**config.mk**
```make
export PLATFORM = asap7
export DESIGN_NAME = mutex_requester
export DESIGN_NICKNAME = d
export VERILOG_FILES = /design/src/rtl/mutex_requester.sv
export SDC_FILE = /design/constraint.sdc
export NUM_CORES = 1
export LEC_CHECK = 0
export BUFFER_PORTS_ARGS = -buffer_cell BUFx2_ASAP7_75t_R
export CAP_MARGIN = 30
export CORE_MARGIN = 2
export CORE_UTILIZATION = 32
export CORNER = WC
export CTS_CLUSTER_DIAMETER = 10
export DETAILED_ROUTE_END_ITERATION = 12
export SETUP_SLACK_MARGIN = 10.0
export SLEW_MARGIN = 20
export SYNTH_ARGS = -nofsm -noshare
export SYNTH_HDL_FRONTEND = slang
export SYNTH_SLANG_ARGS = --single-unit
```
**constraint.sdc**
```tcl
# times in ps, capacitances in fF
create_clock -name ipClk -period 460 [get_ports ipClk]
set_input_delay 23 -clock ipClk [delete_from_list [all_inputs] [get_ports ipClk]]
set_output_delay 23 -clock ipClk [all_outputs]
set_load 5 [all_outputs]
```
**src/rtl/mutex_requester.sv**
```systemverilog
// Client-side front end for a round-robin mutex arbiter: requests the lock, issues
// buffered commands on the shared bus, then releases. Optional macro: MUTEX_REQUESTER_TIMEOUT_EN.
module mutex_requester #(
  parameter int ADDR_W    = 16,
  parameter int DATA_W    = 32,
  parameter int MAX_HOLD  = 16,
  parameter int GAP_LIMIT = 4,
  parameter int TIMEOUT   = 1024
) (
  input  logic              ipClk,
  input  logic              ipReset,
  input  logic              ipCmdValid,
  output logic              opCmdReady,
  input  logic              ipCmdWrite,
  input  logic              ipCmdLast,
  input  logic [ADDR_W-1:0] ipCmdAddress,
  input  logic [DATA_W-1:0] ipCmdData,
  output logic              opRspValid,
  output logic [DATA_W-1:0] opRspData,
  output logic              opRequest,
  input  logic              ipGrant,
  output logic              opBusValid,
  input  logic              ipBusReady,
  output logic              opBusWrite,
  output logic [ADDR_W-1:0] opBusAddress,
  output logic [DATA_W-1:0] opBusWriteData,
  input  logic [DATA_W-1:0] ipBusReadData,
  output logic              opTimeout,
  output logic              opAbort
);
  localparam int CNT_W = $clog2(MAX_HOLD + 1);
  localparam int GAP_W = $clog2(GAP_LIMIT + 1);

  if (MAX_HOLD < 1 || GAP_LIMIT < 1 || TIMEOUT < 1) begin : g_param_check
    $error("mutex_requester: MAX_HOLD, GAP_LIMIT and TIMEOUT must be >= 1");
  end

  typedef enum logic [1:0] {IDLE, REQUEST, ACTIVE, RELEASE} state_t;

  state_t              state_q, state_d;
  logic                rst_q;
  logic                hold_full_q, hold_full_d;
  logic                hold_write_q, hold_write_d;
  logic                hold_last_q, hold_last_d;
  logic [ADDR_W-1:0]   hold_addr_q, hold_addr_d;
  logic [DATA_W-1:0]   hold_data_q, hold_data_d;
  logic [CNT_W-1:0]    xfer_cnt_q, xfer_cnt_d;
  logic [GAP_W-1:0]    gap_q, gap_d, gap_inc;
  logic                rsp_valid_q, rsp_valid_d;
  logic [DATA_W-1:0]   rsp_data_q, rsp_data_d;
  logic                abort_q, abort_d;
  logic                bus_valid, bus_xfer, cmd_ready, cmd_accept;
`ifdef MUTEX_REQUESTER_TIMEOUT_EN
  localparam int TO_W = $clog2(TIMEOUT + 1);
  logic [TO_W-1:0]     to_cnt_q, to_cnt_d;
  logic                timeout_q, timeout_d;
`endif

  // Grant loss gates the bus immediately, so a transfer never completes without the lock.
  assign bus_valid  = hold_full_q & (state_q == ACTIVE) & ipGrant;
  assign bus_xfer   = bus_valid & ipBusReady;
  assign cmd_ready  = (state_q == ACTIVE) & (~hold_full_q | bus_xfer);
  assign cmd_accept = ipCmdValid & cmd_ready;
  assign gap_inc    = (gap_q == GAP_W'(GAP_LIMIT)) ? gap_q : gap_q + GAP_W'(1);

  always_comb begin
    state_d      = state_q;
    hold_full_d  = hold_full_q;
    hold_write_d = hold_write_q;
    hold_last_d  = hold_last_q;
    hold_addr_d  = hold_addr_q;
    hold_data_d  = hold_data_q;
    xfer_cnt_d   = xfer_cnt_q;
    gap_d        = gap_q;
    rsp_valid_d  = 1'b0;
    rsp_data_d   = rsp_data_q;
    abort_d      = 1'b0;
`ifdef MUTEX_REQUESTER_TIMEOUT_EN
    to_cnt_d     = '0;
    timeout_d    = 1'b0;
`endif
    if (bus_xfer) begin
      hold_full_d = 1'b0;
      xfer_cnt_d  = xfer_cnt_q + CNT_W'(1);
      if (!hold_write_q) begin
        rsp_valid_d = 1'b1;
        rsp_data_d  = ipBusReadData;
      end
    end
    if (cmd_accept) begin
      hold_full_d  = 1'b1;
      hold_write_d = ipCmdWrite;
      hold_last_d  = ipCmdLast;
      hold_addr_d  = ipCmdAddress;
      hold_data_d  = ipCmdData;
    end
    unique case (state_q)
      // A command left over from an aborted grant also needs the lock again.
      IDLE: if (ipCmdValid || hold_full_q) state_d = REQUEST;
      REQUEST: begin
        if (ipGrant) begin
          state_d    = ACTIVE;
          xfer_cnt_d = '0;
          gap_d      = '0;
        end
`ifdef MUTEX_REQUESTER_TIMEOUT_EN
        else if (to_cnt_q == TO_W'(TIMEOUT - 1)) begin
          state_d   = RELEASE;
          timeout_d = 1'b1;
        end else begin
          to_cnt_d = to_cnt_q + TO_W'(1);
        end
`endif
      end
      ACTIVE: begin
        if (!ipGrant) begin
          state_d = RELEASE;
          abort_d = 1'b1;
        end else if (bus_xfer && (hold_last_q || (xfer_cnt_q + CNT_W'(1)) == CNT_W'(MAX_HOLD))) begin
          state_d = RELEASE;
        end else if (!hold_full_q && !ipCmdValid) begin
          gap_d = gap_inc;
          if (gap_inc == GAP_W'(GAP_LIMIT)) state_d = RELEASE;
        end else begin
          gap_d = '0;
        end
      end
      RELEASE: if (!ipGrant) state_d = IDLE;
      default: state_d = IDLE;
    endcase
  end

  always_ff @(posedge ipClk) begin
    rst_q <= ipReset;
    if (rst_q) begin
      state_q      <= IDLE;
      hold_full_q  <= 1'b0;
      hold_write_q <= 1'b0;
      hold_last_q  <= 1'b0;
      hold_addr_q  <= '0;
      hold_data_q  <= '0;
      xfer_cnt_q   <= '0;
      gap_q        <= '0;
      rsp_valid_q  <= 1'b0;
      rsp_data_q   <= '0;
      abort_q      <= 1'b0;
`ifdef MUTEX_REQUESTER_TIMEOUT_EN
      to_cnt_q     <= '0;
      timeout_q    <= 1'b0;
`endif
    end else begin
      state_q      <= state_d;
      hold_full_q  <= hold_full_d;
      hold_write_q <= hold_write_d;
      hold_last_q  <= hold_last_d;
      hold_addr_q  <= hold_addr_d;
      hold_data_q  <= hold_data_d;
      xfer_cnt_q   <= xfer_cnt_d;
      gap_q        <= gap_d;
      rsp_valid_q  <= rsp_valid_d;
      rsp_data_q   <= rsp_data_d;
      abort_q      <= abort_d;
`ifdef MUTEX_REQUESTER_TIMEOUT_EN
      to_cnt_q     <= to_cnt_d;
      timeout_q    <= timeout_d;
`endif
    end
  end

  assign opRequest      = (state_q == REQUEST) | (state_q == ACTIVE);
  assign opCmdReady     = cmd_ready;
  assign opBusValid     = bus_valid;
  assign opBusWrite     = hold_write_q;
  assign opBusAddress   = hold_addr_q;
  assign opBusWriteData = hold_data_q;
  assign opRspValid     = rsp_valid_q;
  assign opRspData      = rsp_data_q;
  assign opAbort        = abort_q;
`ifdef MUTEX_REQUESTER_TIMEOUT_EN
  assign opTimeout      = timeout_q;
`else
  assign opTimeout      = 1'b0;
`endif
endmodule

```
==> out/qor.yml, run 1 <==
synth_seq_cells: 96
root_buffer: "BUFx4"
hold_depth: 4
worst_pin_slew_ps: 195
row_count: 53
drt-m2-wl_um: 591
setup_viol: 0
chipWidth_um: 18.6
rsz0062_at_grt: "no"
cap_viol_max_count: 0
dieHeight_um: 18.6
synth_warnings: 1
portBuffers: 172
wl_m4_um: 170
gr-total-overflow: 0
vdd_ir_drop_max_uv: 1320
htree_num_levels: 3
hold_viol_final: 0
clkTransAtPathRegs_ps: 45
fin_nets: 865
p_per_area_mw_per_mm2: 4540
critPathArrivalTime_ps: 504
cts_max_path_buffers: 2
reg2regPathDepth: 5
netlist.area_leader.share_pct: 41.0
first_pass_iters: 4
timing.setup.tns_ps: 0
grt_pass1_wl_um: 2610
gr-usage-all-layers_pct: 5.82
initial_core_util_pct: 32.9
grt_pass1_vias: 5170
ys_seq_area_share_pct: 41.0
multi_input_area_um2: 22.9
relSlewSlack_pct: 39.0
yosys-top-cells-count: "DFFHQNx1 (96), INVx1 (93), AO21x1 (85)"
drc: 0
numCtsBuffers: 9
critPathRequiredTime_ps: 536
crit_fanout: 29
ant_nets: 0
worstReg2RegStart: "state_q[1]$_SDFFE_PP0P_"
diodes: 0
p_leak_nw: 1220
cts.sink_count: 96
syn_area_um2: 68.3
post-synth-top-count-cell: "DFFHQNx1"
drive_above_1_share_pct: 61.3
synth.distinct_cells: 28
postSynthCellCount: 534
die-area_um2: 346
mappedNetlistNets: 621
ios: 174
yosys-top-cells-area: "DFFHQNx1 (41%), OA211x2 (14%), BUFx6f (12%)"
post-synth-top-area-cell: "DFFHQNx1"
hold_path.class: "input port to flip-flop"
grt_max_degree: 40
wl_m3_um: 846
seq_area_um2: 28.0
dpl_cell_area_um2: 71.8
final_max_slew_viol_count: 0
worst-setup-path-type: "flip-flop to flip-flop"
async_flop_share_pct: 0
synth_flop_cell: "DFFHQNx1"
area.growth.synth_to_final_pct: 26.6
fill_cells: 1000
vias: 5445
min_period_over_period_pct: 93.2
clk-insertion-delay-late_ps: 97
fin_skew_ps: 7.30
wirelength_um: 1740
min-delay-start: "ipGrant"
routabilityCongestion: 0.557
dp_hpwl_um: 1220
cp-end-kind: "flip-flop"
wl_per_cell_um: 1.96
core_um2: 208
syn_area_per_cell_um2: 0.128
cts_tree: "built"
routed_via_density: 6.12
design_area_um2: 86.5
start_kind: "flip-flop"
max_clock_freq_mhz: 2330
r2r_slack_ps: 31
post-route-min-period_ps: 429
status: "finished, final reports clean"
startpoint: "state_q[1]$_SDFFE_PP0P_"
drt-initial-drc-count: 141
-- metal layers --
metal  GRT usage (%)  up-vias  share of wire (%)
M5              2.85        0                7.5
M7                 0        -                  0
M1                 -     2172                  -
M2              11.0     2804                 34
M6                 0        0                  0
M3              12.1      346                 49
M4              2.48      123                9.8
-- what timing repair did --
| item | CTS | global route |
|---|---|---|
| hold endpoints to repair | 85 | 14 |
| setup buffers | 0 | 2 |
| gates resized for setup | 2 | 3 |
| setup endpoints to repair | 1 | 2 |
| hold buffers | 144 | 25 |
-- critical path, stage by stage (launching register included) --
cell and delay, ps:
DFFHQNx1 88, BUFx2 46, AOI211x1 57, BUFx2 107, AO21x1 54, OA211x2 40
-- sequential cells by signal, indices dropped and copies added (netlist names), 2 cells and up --
name and count:
opBusWriteData 32, state_q 2, gap_q 3, xfer_cnt_q 5
opBusAddress 16, opRspData 32
-- stage by stage --
step / power, mW / std cells / hold WS, ps / utilization, % / worst slack [ps]
CTS: 0.392 / 862 / -33.9 / 40.6 / 11.3
detailed placement: 0.267 / 702 / 33.7 / 34.5 / 48.8
global placement: 0.266 / 702 / 33.6 / 34.5 / 59.4
floorplan: 0.261 / 534 / 6.98 / - / 63.9
finish: 0.392 / 889 / 15.2 / 41.6 / 31.4
global route: 0.404 / 889 / 5.93 / 41.6 / 10.7
-- cell type report --
class	instances	share of cell area (%)
clock inverters	4	0.944
multi-input cells	221	26.4
repair buffers	355	30.2
clock buffers	12	1.57
well taps	106	3.57
tie cells	1	0.0506
flip-flops and latches	96	32.4
inverters	94	4.79
-- cell usage in the layout, fill, tap and decap left out, types with 3 or more instances in the layout --
cell / count
AND2x2: 12
NAND2x2: 3
AO21x1: 85
BUFx3: 4
XOR2x2: 3
BUFx2: 348
BUFx4: 9
OR3x1: 3
AND3x1: 9
OA211x2: 84
DFFHQNx1: 94
OAI21x1: 5
INVx3: 3
BUFx6f: 3
INVx1: 93
-- cell families after synthesis --
family                 count (synthesis)  synth area share, %
AO/OA/AOI/OAI                        181                 27.4
other                                  1               0.0640
XOR/XNOR                               5                 1.17
buffers and inverters                216                 25.5
AND/OR/NAND/NOR                       35                 4.91
flip-flops                            96                 41.0
-- final timing paths --
kind,to
setup / recovery,opBusWriteData[0]$_SDFFE_PP0P_
hold / removal,opAbort$_SDFF_PP0_
setup reg to reg,opBusWriteData[0]$_SDFFE_PP0P_
hold reg to reg,xfer_cnt_q[3]$_SDFF_PP0_
-- power breakdown --
group | switching (mW) | internal [mW] | total (mW)
Clock | 0.0687 | 0.0455 | 0.114
Combinational | 0.0336 | 0.0397 | 0.0742
Sequential | 0.00269 | 0.201 | 0.204
Total | 0.105 | 0.286 | 0.392
No activity file was read; power rests on OpenSTA's default activity.
==> inputs of run 2 (changes only) <==
- SKIP_CTS_REPAIR_TIMING: not set -> 1
- SLEW_MARGIN: 20 -> not set
- clock period: 460 -> 550 ps (I/O delays scaled with it)
==> out/qor.yml, run 2 (synthesized netlist as in run 1, its figures left out) <==
status: "finished, violations left"
failed_checks: "negative hold slack"
p_per_area_mw_per_mm2: 4130  # -9.0%
final_max_slew_viol_count: 0  # unchanged
drc: 0  # unchanged
routed_via_density: 6.12  # about the same
core_um2: 208  # unchanged
critPathRequiredTime_ps: 523  # -13 ps
crit_fanout: 50  # +72%
cts.sink_count: 96  # unchanged
max_clock_freq_mhz: 1910
dieHeight_um: 18.6  # unchanged
pwr-share-clk_pct: 34.7  # +5.6 points
numCtsBuffers: 9  # unchanged
clkTransAtPathRegs_ps: 46  # about the same
worst_pin_slew_ps: 198  # +2.44 ps
cap_viol_max_count: 0  # unchanged
min_period_over_period_pct: 95.1
hold_path.class: "input port to flip-flop"
gr-usage-all-layers_pct: 5.58  # -0.24 points
vdd_ir_drop_max_uv: 1610  # +22%
p_leak_nw: 1200  # -1.4%
hold_viol_final: 13  # +13
ant_nets: 0  # unchanged
worst-setup-path-type: "flip-flop to primary output"
wirelength_um: 1720  # -1.3%
critPathArrivalTime_ps: 496  # -9 ps
instances_no_fill: 860  # -3.3%
layout_common_cells: "BUFx2 (321), DFFHQNx1 (94), INVx1 (93), AO21x1 (85), OA211x2 (84)"
cts_tree: "built"
placed_cells: 700  # -0.28%
timing.setup.tns_ps: 0  # unchanged
chipWidth_um: 18.6  # unchanged
top_usage_layer: "M2"
p_switching_uw: 87.1  # -17%
use_m4_pct: 2.77  # +0.29 points
swShare_pct: 24.8  # -1.9 points
ios: 174  # unchanged
drt-initial-drc-count: 91  # -35%
diodes: 0  # unchanged
fin_skew_ps: 7.32  # +0.0255 ps
drive_above_1_share_pct: 59.8  # -1.5 points
initial_core_util_pct: 32.9  # unchanged
root_buffer: "BUFx4"
grt_pass1_vias: 4606  # -11%
portBuffers: 172  # unchanged
first_pass_iters: 4  # unchanged
dp_hpwl_um: 1230  # +1.3%
post-route-min-period_ps: 523
start_kind: "flip-flop"
p_seq_share_pct: 48.8  # -3.2 points
die-area_um2: 346  # unchanged
vias: 5263  # -3.3%
setup_viol: 0  # unchanged
m3_usage_pct: 10.7  # -1.4 points
row_count: 53  # unchanged
htree_num_levels: 3  # unchanged
wl_per_cell_um: 2.00  # +2.0%
rsz0062_at_grt: "no"
pwr-share-comb_pct: 16.5  # -2.4 points
area.growth.synth_to_final_pct: 24.3
routabilityCongestion: 0.557  # about the same
relSlewSlack_pct: 38.2  # -0.76 points
clk-insertion-delay-late_ps: 96  # about the same
grtUsagem2_pct: 10.8  # -0.19 points
fin_nets: 836  # -3.4%
p_int_uw: 262  # -8.3%
cts_max_path_buffers: 2  # unchanged
layout_commonest_cell: "BUFx2"
gr-total-overflow: 0  # unchanged
cp-end-kind: "primary output"
grt_pass1_wl_um: 2460  # -5.7%
holdWs_ps: -23.9  # -39.0 ps
grt_max_degree: 51  # +28%
==> run 2: cell count changes in the layout (fill, tap and decap cells not counted) <==
cell / previous run / this run
CKINVDCx6p67: 1 / 0
BUFx24: 0 / 2
CKINVDCx5p33: 1 / 2
BUFx2: 348 / 321
INVx3: 3 / 1
BUFx6f: 3 / 1
==> run 2: per-layer routing <==
layer,wire length (um),vias to the layer above
M7,0,-
M6,0,0
M5,139,0
M4,146,120
M3,818,333
M2,611,2696
M1,-,2114
==> run 2: power groups by stage <==
stage                     Combinational (mW)  Sequential, mW  Clock (mW)
after detailed placement              0.0445           0.178           0
after floorplan                       0.0414           0.177           0
final                                 0.0579           0.171       0.122
after global routing                  0.0606           0.171       0.129
after CTS                             0.0446           0.171       0.124
after global placement                0.0439           0.178           0
==> run 2: stage by stage <==
step / hold WS [ps] / utilization [%] / worst slack (ps) / total power, mW / cell area [um^2]
after detailed placement: 42.4 / 34.4 / 112 / 0.223 / 71.6
final: -23.9 / 40.9 / 26.7 / 0.351 / 84.9
after global placement: 41.9 / 34.4 / 123 / 0.222 / 71.6
after global routing: -32.0 / 40.9 / 5.43 / 0.361 / 84.9
after floorplan: 11.5 / - / 154 / 0.218 / 68.3
after CTS: -74.0 / 35.8 / 18.7 / 0.340 / 74.4
==> run 2: worst max-delay path: stages, from the launching register on <==
cell	delay [ps]
DFFHQNx1	129
INVx3	27
AOI211x1	47
BUFx4f	84
BUFx2	77
==> run 2: final timing paths <==
path | from | to | slack [ps] | depth (start not counted)
max reg2reg | state_q[1]$_SDFFE_PP0P_ | opRspData[31]$_SDFFE_PP0P_ | 102 | 5
min reg2reg | xfer_cnt_q[3]$_SDFF_PP0_ | xfer_cnt_q[3]$_SDFF_PP0_ | 111 | 2
max | state_q[0]$_SDFFE_PP0P_ | opCmdReady | 27 | 4
min | ipBusReadData[28] | opRspData[28]$_SDFFE_PP0P_ | -24 | 2
==> run 2: area by class of cell <==
cell class / instances / area [um^2]
clock inverter: 2 / 0.642
inverter: 94 / 4.14
clock buffer: 14 / 2.19
tie: 1 / 0.0437
multi-input combinational: 221 / 22.9
sequential: 96 / 28.0
tap: 106 / 3.09
fill: 995 / 123
timing repair buffer: 326 / 23.9
==> inputs of run 3 (changes only) <==
==> constraint.sdc (replaced) <==
# times in ps, capacitances in fF
create_clock -name ipClk -period 550 [get_ports ipClk]
set_input_delay 82.5 -clock ipClk [delete_from_list [all_inputs] [get_ports ipClk]]
set_output_delay 82.5 -clock ipClk [all_outputs]
set_load 5 [all_outputs]
==> out/qor.yml, run 3 (synthesized netlist as in run 1, its figures left out) <==
p_leak_nw: 1070  # -11%
numCtsBuffers: 9  # unchanged
initial_core_util_pct: 32.9  # unchanged
drc: 0  # unchanged
grt_max_degree: 62  # +22%
status: "finished, final reports clean"
wl_m3_um: 711  # -13%
dp_hpwl_um: 1190  # -3.2%
cts_tree: "built"
cap_viol_max_count: 0  # unchanged
area.growth.synth_to_final_pct: 8.88
routed_via_density: 6.51  # +6.4%
cp-end-kind: "primary output"
layout_commonest_cell: "BUFx2"
die-area_um2: 346  # unchanged
ios: 174  # unchanged
drive_above_1_share_pct: 50.7  # -9.1 points
vias: 4682  # -11%
fin_nets: 695  # -17%
start_kind: "flip-flop"
row_count: 53  # unchanged
wl_per_cell_um: 2.24  # +12%
hold_path.class: "input port to flip-flop"
rsz0062_at_grt: "no"
dieHeight_um: 18.6  # unchanged
worst_pin_slew_ps: 229  # +31.3 ps
r2r_slack_ps: 78  # -24 ps
portBuffers: 172  # unchanged
drt-initial-drc-count: 103  # +13%
min_period_over_period_pct: 92.2  # -2.9 points
diodes: 0  # unchanged
grt_pass1_wl_um: 2390  # -2.8%
routabilityCongestion: 0.534  # -4.1%
chipWidth_um: 18.6  # unchanged
wirelength_um: 1610  # -6.3%
first_pass_iters: 3  # -1
worst-setup-path-type: "flip-flop to primary output"
grt_pass1_vias: 4435  # -3.7%
hold_depth: 2  # unchanged
holdWs_ps: 24.3  # +48.2 ps
htree_num_levels: 3  # unchanged
root_buffer: "BUFx4"
reg2regPathDepth: 5  # unchanged
clkTransAtPathRegs_ps: 50  # +4 ps
placed_cells: 699  # -0.14%
critPathRequiredTime_ps: 468  # -55 ps
setup_viol: 0  # unchanged
max_clock_freq_mhz: 1970  # +3.2%
clk-insertion-delay-late_ps: 98  # about the same
crit_fanout: 50  # unchanged
drt-m2-wl_um: 576  # -5.7%
gr-usage-all-layers_pct: 5.43  # -0.15 points
core_um2: 208  # unchanged
critPathArrivalTime_ps: 425  # -71 ps
p_per_area_mw_per_mm2: 4330  # +4.8%
gr-total-overflow: 0  # unchanged
instances_no_fill: 719  # -16%
vdd_ir_drop_max_uv: 1060  # -34%
relSlewSlack_pct: 28.5  # -9.8 points
cts_max_path_buffers: 2  # unchanged
final_max_slew_viol_count: 0  # unchanged
cts.sink_count: 96  # unchanged
wl_m4_um: 163  # +12%
ant_nets: 0  # unchanged
fin_skew_ps: 7.75  # +0.431 ps
hold_viol_final: 0  # -13
post-route-min-period_ps: 507  # -16.1 ps
layout_common_cells: "BUFx2 (179), INVx1 (93), DFFHQNx1 (93), AO21x1 (85), OA211x2 (84)"
run 3: worst max-delay path: stages (launching register included):
cell and delay [ps]:
DFFHQNx2 118, INVx3 23, AOI211x1 47, BUFx10 72
BUFx2 58
run 3: where the power goes:
group | leakage [nW] | internal (mW) | total [mW] | switching [mW]
Sequential | 247 | 0.168 | 0.171 | 0.00314
Combinational | 786 | 0.0209 | 0.0443 | 0.0226
Clock | 35.6 | 0.0453 | 0.106 | 0.0608
run 3: layout make-up:
cell class / count / area, um^2
clock buffers: 11 / 1.47
clock inverters: 5 / 0.962
fillers: 986 / 133
inverters: 94 / 4.14
multi-input cells: 221 / 22.9
flip-flops and latches: 96 / 28.1
well taps: 106 / 3.09
tie cells: 1 / 0.0437
repair buffers: 185 / 13.8
run 3: path summary, 6_finish.rpt:
| kind | from | endpoint |
|---|---|---|
| hold / removal | ipBusReadData[9] | opRspData[9]$_SDFFE_PP0P_ |
| hold reg to reg | state_q[0]$_SDFFE_PP0P_ | state_q[0]$_SDFFE_PP0P_ |
| setup / recovery | state_q[0]$_SDFFE_PP0P_ | opCmdReady |
| setup reg to reg | state_q[1]$_SDFFE_PP0P_ | opRspData[13]$_SDFFE_PP0P_ |
run 3: routing by layer:
metal	share of wire [%]	track usage [%]	up-vias
M1	-	-	1832
M3	44	9.99	318
M2	36	10.8	2400
M7	0	0	-
M4	10	2.56	130
M5	9.8	3.52	2
M6	0	0	0
run 3: through the flow:
stage | util (%) | area (um^2) | power, mW | TNS [ps] | setup WS (ps)
floorplan | - | 68.3 | 0.218 | 0 | 154
finish | 35.8 | 74.4 | 0.322 | 0 | 42.8
CTS | 35.6 | 74.0 | 0.324 | -38.7 | -38.7
global placement | 34.4 | 71.5 | 0.222 | 0 | 81.4
detailed placement | 34.4 | 71.5 | 0.223 | 0 | 76.3
global route | 35.8 | 74.4 | 0.331 | 0 | 18.7
